==> src/rtl/stream_demux_1to4_pkg.sv <==
// ---------------------------------------------------------------------------
// stream_demux_1to4_pkg
//
// Purpose:
//   Shared definitions for the buffered 1-to-4 stream demultiplexer.
//   Holds the channel count, the per-channel FIFO depth, the select type
//   and a small helper that turns a channel select into a one-hot vector.
//
// Contents:
//   NUM_CHANNELS  number of output channels (4)
//   FIFO_DEPTH    entries per channel FIFO (2)
//   sel_t         channel select type (2 bits)
//   count_t       per-channel occupancy type (0..FIFO_DEPTH)
//   selToOneHot   select -> one-hot channel vector
// ---------------------------------------------------------------------------
package stream_demux_1to4_pkg;

    localparam int NUM_CHANNELS = 4;
    localparam int FIFO_DEPTH   = 2;

    typedef logic [1:0] sel_t;
    typedef logic [1:0] count_t;

    // Decode a channel number into a one-hot vector so the top level can
    // gate it with the accepted-handshake condition in a single AND.
    function automatic logic [NUM_CHANNELS-1:0] selToOneHot(input sel_t sel);
        logic [NUM_CHANNELS-1:0] oneHot;
        oneHot      = '0;
        oneHot[sel] = 1'b1;
        return oneHot;
    endfunction

endpackage

==> src/rtl/stream_demux_1to4_fifo.sv <==
// ---------------------------------------------------------------------------
// fifo_2entry
//
// Purpose:
//   Two-entry first-word-fall-through FIFO used as the per-channel buffer of
//   the 1-to-4 demultiplexer. The head word is presented on o_Data whenever
//   the FIFO holds at least one entry. There is no bypass: a word pushed in
//   one cycle becomes visible at the head in the following cycle.
//
// Ports:
//   i_Clock   in   1       rising-edge clock
//   i_Reset   in   1       asynchronous active-high reset
//   i_Push    in   1       write i_Data (ignored while full)
//   i_Data    in   WIDTH   write data
//   i_Pop     in   1       consumer takes the head word (ignored while empty)
//   o_Data    out  WIDTH   head word; keeps the addressed slot when empty
//   o_Valid   out  1       FIFO holds at least one word
//   o_Full    out  1       FIFO holds FIFO_DEPTH words
// ---------------------------------------------------------------------------
module fifo_2entry
    import stream_demux_1to4_pkg::*;
#(
    parameter int WIDTH = 32
) (
    input  logic             i_Clock,
    input  logic             i_Reset,
    input  logic             i_Push,
    input  logic [WIDTH-1:0] i_Data,
    input  logic             i_Pop,
    output logic [WIDTH-1:0] o_Data,
    output logic             o_Valid,
    output logic             o_Full
);

    logic [WIDTH-1:0] storage [FIFO_DEPTH];
    count_t           count;
    logic             wrPtr;
    logic             rdPtr;
    logic             doPush;
    logic             doPop;

    // The FIFO protects itself: a push into a full FIFO or a pop from an
    // empty one is dropped, so callers cannot corrupt the occupancy count.
    assign doPush = i_Push && !o_Full;
    assign doPop  = i_Pop  && o_Valid;

    // Storage and pointer update. Reset clears the storage as well as the
    // pointers so that the head data reads as zero straight after reset.
    // Pointers are single bits and simply toggle, which wraps 1 -> 0.
    always_ff @(posedge i_Clock or posedge i_Reset) begin
        if (i_Reset) begin
            wrPtr <= 1'b0;
            rdPtr <= 1'b0;
            for (int i = 0; i < FIFO_DEPTH; i++) begin
                storage[i] <= '0;
            end
        end else begin
            if (doPush) begin
                storage[wrPtr] <= i_Data;
                wrPtr          <= ~wrPtr;
            end
            if (doPop) begin
                rdPtr <= ~rdPtr;
            end
        end
    end

    // Occupancy count. A simultaneous push and pop leaves the count alone;
    // a pop into an empty FIFO never happens because doPop needs o_Valid.
    always_ff @(posedge i_Clock or posedge i_Reset) begin
        if (i_Reset) begin
            count <= '0;
        end else begin
            case ({doPush, doPop})
                2'b10:   count <= count + 2'd1;
                2'b01:   count <= count - 2'd1;
                default: count <= count;
            endcase
        end
    end

    // Status flags come straight from the registered count, so o_Valid
    // falls together with the asynchronous reset.
    assign o_Data  = storage[rdPtr];
    assign o_Valid = (count != 2'd0);
    assign o_Full  = (count == 2'(FIFO_DEPTH));

endmodule

==> src/rtl/stream_demux_1to4.sv <==
// ---------------------------------------------------------------------------
// stream_demux_1to4
//
// Purpose:
//   Buffered 1-to-4 stream demultiplexer. Each accepted input word is routed
//   to the channel named by i_Select and queued in that channel's own
//   two-entry FIFO, so a stalled consumer only blocks traffic addressed to
//   itself. Typical use: one producer distributing results to four
//   functional units.
//
// Ports:
//   i_Clock    in   1       rising-edge clock
//   i_Reset    in   1       asynchronous active-high reset
//   i_Valid    in   1       input word valid
//   i_Select   in   2       destination channel (0..3)
//   i_Input    in   WIDTH   input data
//   o_Ready    out  1       input accepted when i_Valid && o_Ready
//   o_Valid    out  4       per-channel head word valid
//   i_Ready    in   4       per-channel consumer takes the head word
//   o_Output0  out  WIDTH   channel 0 head data
//   o_Output1  out  WIDTH   channel 1 head data
//   o_Output2  out  WIDTH   channel 2 head data
//   o_Output3  out  WIDTH   channel 3 head data
// ---------------------------------------------------------------------------
module stream_demux_1to4
    import stream_demux_1to4_pkg::*;
#(
    parameter int WIDTH = 32
) (
    input  logic             i_Clock,
    input  logic             i_Reset,
    input  logic             i_Valid,
    input  logic [1:0]       i_Select,
    input  logic [WIDTH-1:0] i_Input,
    output logic             o_Ready,
    output logic [3:0]       o_Valid,
    input  logic [3:0]       i_Ready,
    output logic [WIDTH-1:0] o_Output0,
    output logic [WIDTH-1:0] o_Output1,
    output logic [WIDTH-1:0] o_Output2,
    output logic [WIDTH-1:0] o_Output3
);

    sel_t                    selIdx;
    logic [NUM_CHANNELS-1:0] fullVec;
    logic [NUM_CHANNELS-1:0] validVec;
    logic [NUM_CHANNELS-1:0] pushVec;
    logic [NUM_CHANNELS-1:0] popVec;
    logic [WIDTH-1:0]        headData [NUM_CHANNELS];

    assign selIdx = i_Select;

    // Ready looks only at the fullness of the addressed channel. It is kept
    // independent of i_Ready on purpose: a full channel refuses a word even
    // when its consumer is draining in the same cycle, which costs one
    // bubble but keeps any combinational ready-to-ready path out of the
    // design. While reset is held every FIFO is empty, so ready reads high.
    assign o_Ready = !fullVec[selIdx];

    // Only the addressed channel sees a push, and only on an accepted
    // handshake.
    assign pushVec = selToOneHot(selIdx) & {NUM_CHANNELS{i_Valid && o_Ready}};

    // A pop is requested whenever the consumer is ready; the FIFO itself
    // ignores the request while it is empty.
    assign popVec = i_Ready;

    // One independent FIFO per output channel.
    for (genvar ch = 0; ch < NUM_CHANNELS; ch++) begin : g_channel
        fifo_2entry #(
            .WIDTH (WIDTH)
        ) u_fifo (
            .i_Clock (i_Clock),
            .i_Reset (i_Reset),
            .i_Push  (pushVec[ch]),
            .i_Data  (i_Input),
            .i_Pop   (popVec[ch]),
            .o_Data  (headData[ch]),
            .o_Valid (validVec[ch]),
            .o_Full  (fullVec[ch])
        );
    end

    assign o_Valid   = validVec;
    assign o_Output0 = headData[0];
    assign o_Output1 = headData[1];
    assign o_Output2 = headData[2];
    assign o_Output3 = headData[3];

endmodule

==> config.mk <==
export PLATFORM = asap7
export DESIGN_NAME = stream_demux_1to4
export DESIGN_NICKNAME = d
export VERILOG_FILES = /design/src/rtl/stream_demux_1to4_pkg.sv /design/src/rtl/stream_demux_1to4_fifo.sv /design/src/rtl/stream_demux_1to4.sv
export SDC_FILE = /design/constraint.sdc
export NUM_CORES = 1
export LEC_CHECK = 0
export BUFFER_PORTS_ARGS = -buffer_cell BUFx2_ASAP7_75t_R
export CAP_MARGIN = 10
export CORE_MARGIN = 3
export CORE_UTILIZATION = 43
export CORNER = TC
export DETAILED_ROUTE_END_ITERATION = 8
export GPL_TIMING_DRIVEN = 0
export PLACE_DENSITY = 0.63
export SETUP_SLACK_MARGIN = 5.0
export SYNTH_ARGS = -nofsm -noshare
export SYNTH_HDL_FRONTEND = slang
export SYNTH_SLANG_ARGS = --single-unit
==> constraint.sdc <==
# times in ps, capacitances in fF
create_clock -name i_Clock -period 2270 [get_ports i_Clock]
set_clock_uncertainty 10 [all_clocks]
set_input_delay 0 -clock i_Clock [delete_from_list [all_inputs] [get_ports i_Clock]]
set_output_delay 0 -clock i_Clock [all_outputs]
set_load 1 [all_outputs]
# Word level (Yosys, flattened, before mapping)
# Index checks and enable logic that the tools add are counted.
dict set report totals {
  mem_count 0
  rom_bits 0
  input_bits 41
  elab_cells 130
  mem_bits_rw 0
  out_inout_bits 133
  latch_bits 0
  regBits 272
}
dict set report classes {
  reduce_logical 27
  mul 0
  n_shift 0
  bitwise_logic 17
  n_mux 32
  div 0
  magnitude_cmp 14
  n_addsub 8
  n_eq_ne 12
}
# op n
set ops {}
lappend ops {{32-bit two-way mux} 16}
lappend ops {{64-bit bitwise mux} 4}
lappend ops {{32-bit demux with 1-bit select} 4}
lappend ops {{2-bit equality test, second input constant} 8}
lappend ops {{2-bit >= comparator, second input constant} 8}
lappend ops {{1-bit NOT with 2-bit output} 8}
lappend ops {{2-bit case mux with 2 select lines} 4}
lappend ops {{2-bit nonzero test} 8}
lappend ops {{1-bit logical AND} 14}
lappend ops {{2-bit by 1-bit adder with 2-bit output, second input constant} 4}
lappend ops {{2-bit by 1-bit equality test with 1-bit output, second input constant} 4}
lappend ops {{2-bit by 1-bit < comparator with 1-bit output, second input constant} 4}
lappend ops {{1-bit NOT} 8}
lappend ops {{2-bit by 1-bit subtractor with 2-bit output, second input constant} 4}
lappend ops {{1-bit logical NOT} 5}
lappend ops {{4-bit AND} 1}
lappend ops {{2-bit by 3-bit < comparator with 1-bit output, second input constant} 1}
lappend ops {{1-bit binary-select mux with 2-bit select} 1}
lappend ops {{1-bit demux with 2-bit select} 1}
lappend ops {{2-bit by 1-bit >= comparator with 1-bit output, second input constant} 1}
lappend ops {{1-bit two-way mux} 2}

# Longest topological paths before layout
dict set report logic_depth {
  ltp_word 9
  ltp_mapped 7
  depth_no_buf 4
}

# By module
# From an unflattened synthesis, not the netlist that was laid out.
dict set report hier_totals {
  cells_unflattened 1366
  area_unflattened_um2 204.207
}
# module instances area_per_inst_um2 seq_area_each_um2 cells_per_inst
set by_module_without_submodules {}
lappend by_module_without_submodules {fifo_2entry 4 50.753 25.777 338}
lappend by_module_without_submodules {stream_demux_1to4 1 1.196 0.000 14}

# Worst setup path before layout
# OpenSTA, ideal clock, no wires.
dict set report synth_timing {
  path_kind {reg2reg}
  from {register g_channel[1].u_fifo.count[1]}
  to {register g_channel[1].u_fifo.storage[32] (netlist name)}
  t_arrival_ps 242.0
  stages_incl_launch_ff 6
  path_buffers 1
  setup_ps 18.8
  period_less_slack_ps 270.8
  required_ps 2241.2
  slack_ps 1999.2
  path_cell_list {DFFASRHQNx1 INVx1 AOI211x1 NAND2x2 BUFx3 OA21x2}
}
dict set report synth_via {
  elab_chain_len 7
  word_cells_on_any_way 8
  classes_between {1 x eq/ne; 2 x mux; 1 x bitwise; 4 x reduce/logical}
}
# item line
set synth_rtl {}
lappend synth_rtl {{start, declared} stream_demux_1to4_fifo.sv:36} ;# count_t count;
lappend synth_rtl {{start signal, assigned} stream_demux_1to4_fifo.sv:75} ;# 2'b10: count <= count + 2'd1;
lappend synth_rtl {{start signal, assigned} stream_demux_1to4_fifo.sv:76} ;# 2'b01: count <= count - 2'd1;
lappend synth_rtl {{start signal, assigned} stream_demux_1to4_fifo.sv:77} ;# default: count <= count;
lappend synth_rtl {{2-bit equality test *} stream_demux_1to4_fifo.sv:86} ;# assign o_Full = (count == 2'(FIFO_DEPTH));
lappend synth_rtl {{1-bit binary-select mux with 2-bit select} stream_demux_1to4.sv:58} ;# assign o_Ready = !fullVec[selIdx];
lappend synth_rtl {{1-bit two-way mux (not written as such)} stream_demux_1to4.sv:58}
lappend synth_rtl {{1-bit logical NOT} stream_demux_1to4.sv:58}
lappend synth_rtl {{1-bit logical AND} stream_demux_1to4.sv:62} ;# assign pushVec = selToOneHot(selIdx) & {NUM_CHANNELS{i_Valid && o_Ready}};
lappend synth_rtl {{4-bit AND} stream_demux_1to4.sv:62}
lappend synth_rtl {{1-bit logical AND *} stream_demux_1to4_fifo.sv:44} ;# assign doPush = i_Push && !o_Full;
lappend synth_rtl {{end signal, assigned by index} stream_demux_1to4_fifo.sv:59} ;# storage[wrPtr] <= i_Data;
lappend synth_rtl {{end, declared} stream_demux_1to4_fifo.sv:35} ;# logic [WIDTH-1:0] storage [FIFO_DEPTH];
# Mark *: on every way between the ends. The rest lies on a longest branch, timed or not. The select of a mux whose other input is x is not followed.
# A chain may end at the register's enable or synchronous reset.

# Final worst setup path
dict set report layout_timing {
  from {register g_channel[1].u_fifo.count[1]}
  to {register g_channel[1].u_fifo.storage[34] (netlist name)}
}
# Same word-level chain as after synthesis.

==> results.txt <==
Slew @ Worst Pin: 141 ps
Clock Latency Late Sink: 85 ps
Clock slew at reported path FFs: 16 ps
Slew headroom: 0.559
Share of layout cells above drive strength 1: 0.439
Seq/Total Area, Yosys: 0.508
Worst setup SP type: register
Post-synthesis adder-cell area fraction: 0
Cell area after synthesis: 203 sq um
Synth warn: 1
Remaining Overflow, GRT: 0
CTS sink count: 272
Antenna viol nets, final: 0
CP Class: reg2reg
Hold Path Class: in2async
Worst Path Arrival: 408 ps
H-Tree Level Count: 1
Unrepaired setup endpoints after global routing: false
Dpl hpwl: 4100 microns
Async S/R FF share, synth: 1.00
Tcrit/Tclk final: 0.155
Largest family of logic cells by synthesized area: compound AO/OA/AOI/OAI gates
Final Max Slew Viols: 0
Post-cts sizing count: 0
Vias in the first global route: 14.0k
Total CTS buffers: 17
Ports: 174
Remaining DRCs: 0
Drt first-iter violations: 302
Post-synthesis compound-gate area fraction: 0.259
Yosys reg bits: 272
Pwr Total: 833 uW
Endpoints failing hold: 0
CTS max path bufs: 3
Crit path max fanout: 10
Port Buffers: 173
Fillers: 2564
Syn-to-layout area delta: 25.6%
Final Non-Filler Cells: 2284
Post-CTS Setup Inserts: 0
Simple-gate share of the synthesized area: 0.126
Ant. Diodes: 0
FP Rows: 79
Cell count after synthesis: 1453
WL/cell: 2.49 microns
Fin Setup TNS: 0 ps
CTS tree: done
Hold_ws: 7.33 ps
Required time worst endpoint: 2326 ps
Core Region: 463 sq um
Setup slack at placement: 1948 ps
Largest net degree at the start of global routing: 56
Dpl cells: 2060
Die width: 27.7 microns
Root Driver: BUFx8
Routability-driven placement congestion ratio: 0.559
Die Y: 27.7 microns
Main synth FF type: DFFASRHQNx1
Mapped Avg Cell Area: 0.140 sq um
Max-capacitance violation count: 0
Setup-failing EPs final: 0
First-pass GRT wire length: 8380 microns
Leak: 177 nW
Initial Util: 0.439
Sequential cell area: 103 sq um
Final WS setup: 1918 ps
Status: completed
Fmax: 2840 MHz
Final WL: 5700 microns
Worst VDD drop: 0.00159 V
Post-synthesis xor/xnor area fraction: 0.0150
Vias per cell: 6.90
DR pass1 iterations: 4
Hold_buf cts: 196
Via count: 15.8k
Count of cell types in the netlist: 26
Minimum clock period: 352 ps
Area of the multi-input gates: 81.4 sq um
DIE AREA: 769 sq um
Total GRT Usage: 0.0858
CP endpoint kind: register
Final nets: 2158
Pwr dens: 3270 mW/mm^2
## power by group
part           total [mW]  internal [mW]  switching, mW
sequential          0.296          0.254         0.0422
combinational       0.431          0.239          0.192
clock               0.106         0.0562         0.0498
total               0.833          0.548          0.284
## synthesized netlist by cell type (all sizes together), types with 2 or more instances
| master | instances | area (sq um) |
|---|---|---|
| BUF | 108 | 8.22 |
| AO211 | 4 | 0.933 |
| XNOR2 | 14 | 2.25 |
| DFFASRHQN | 272 | 103 |
| OR3 | 66 | 5.77 |
| OAI21 | 2 | 0.233 |
| OA21 | 385 | 39.3 |
| AND3 | 4 | 0.350 |
| OA211 | 3 | 0.350 |
| AOI211 | 2 | 0.350 |
| OR4 | 3 | 0.306 |
| NAND2 | 204 | 18.0 |
| AND2 | 7 | 0.612 |
| XOR2 | 5 | 0.802 |
| AO21 | 129 | 11.3 |
| NOR2 | 3 | 0.262 |
| OR2 | 2 | 0.175 |
| INV | 235 | 10.3 |
## critical path, stage by stage, from the launching register on
cell and delay, ps:
DFFASRHQNx1 78, INVx1 35, AOI211x1 73, NAND2x2 44, BUFx3 37, OA21x2 29
BUFx2 17
## per-layer routing
layer	track usage	share of wire	routed length, microns	up-vias
M2	0.197	0.36	2070	8901
M3	0.174	0.48	2730	1028
M7	0	0	0	-
M1	-	-	-	5697
M5	0.0167	0.034	196	0
M4	0.0299	0.12	708	128
M6	0	0	0	0
## kinds of logic after synthesis
logic type	after synthesis
xor gates and xnor gates	19
DFF	272
other	1
and+or+nand+nor	291
AOI/OAI and AO/OA	527
buffers and inverters	343
## worst paths after layout
check	startpoint	endpoint	slack, ps	cells past startpoint
min in group i_Clock	i_Valid	g_channel[2].u_fifo.count[1]	7	6
worst max register to register	g_channel[1].u_fifo.count[1]	g_channel[1].u_fifo.storage[34]	1918	6
max in group asynchronous	i_Reset	g_channel[0].u_fifo.storage[30]	2145	8
worst min-delay path	i_Reset	g_channel[1].u_fifo.storage[39]	7	7
worst min register to register	g_channel[1].u_fifo.storage[26]	g_channel[1].u_fifo.storage[26]	60	2
worst max-delay path	g_channel[1].u_fifo.count[1]	g_channel[1].u_fifo.storage[34]	1918	6
## through the flow
stage	area [sq um]	util
4_1_cts	255	0.551
5_1_grt	255	0.551
3_5_place_dp	234	0.506
6_report	255	0.551
3_3_place_gp	232	0.501
2_1_floorplan	215	-
## sequential cells by signal (all words and copies together), names as in the netlist
register,flops
g_channel.u_fifo.count,8
g_channel.u_fifo.rdPtr,4
g_channel.u_fifo.wrPtr,4
g_channel.u_fifo.storage,256
## layout by cell type (no fill, tap or decap), types with 8 or more instances in the layout
master	count
BUFx16f	14
DFFASRHQNx1	272
INVx1	233
OR3x1	66
TIEHIx1	272
XNOR2x2	14
BUFx2	457
BUFx3	24
NAND2x1	202
OA21x2	385
AO21x1	129
BUFx8	8
## area by class of cell
type                    instances  area share
flip-flops and latches        272       0.404
multi-input cells             837       0.319
repair buffers                374       0.114
tie cells                     272      0.0467
inverters                     235      0.0405
plain buffers                 108      0.0322
clock buffers                  26      0.0242
well taps                     158      0.0181
clock inverters                 2    0.000572
No activity file was read; power rests on OpenSTA's default activity.
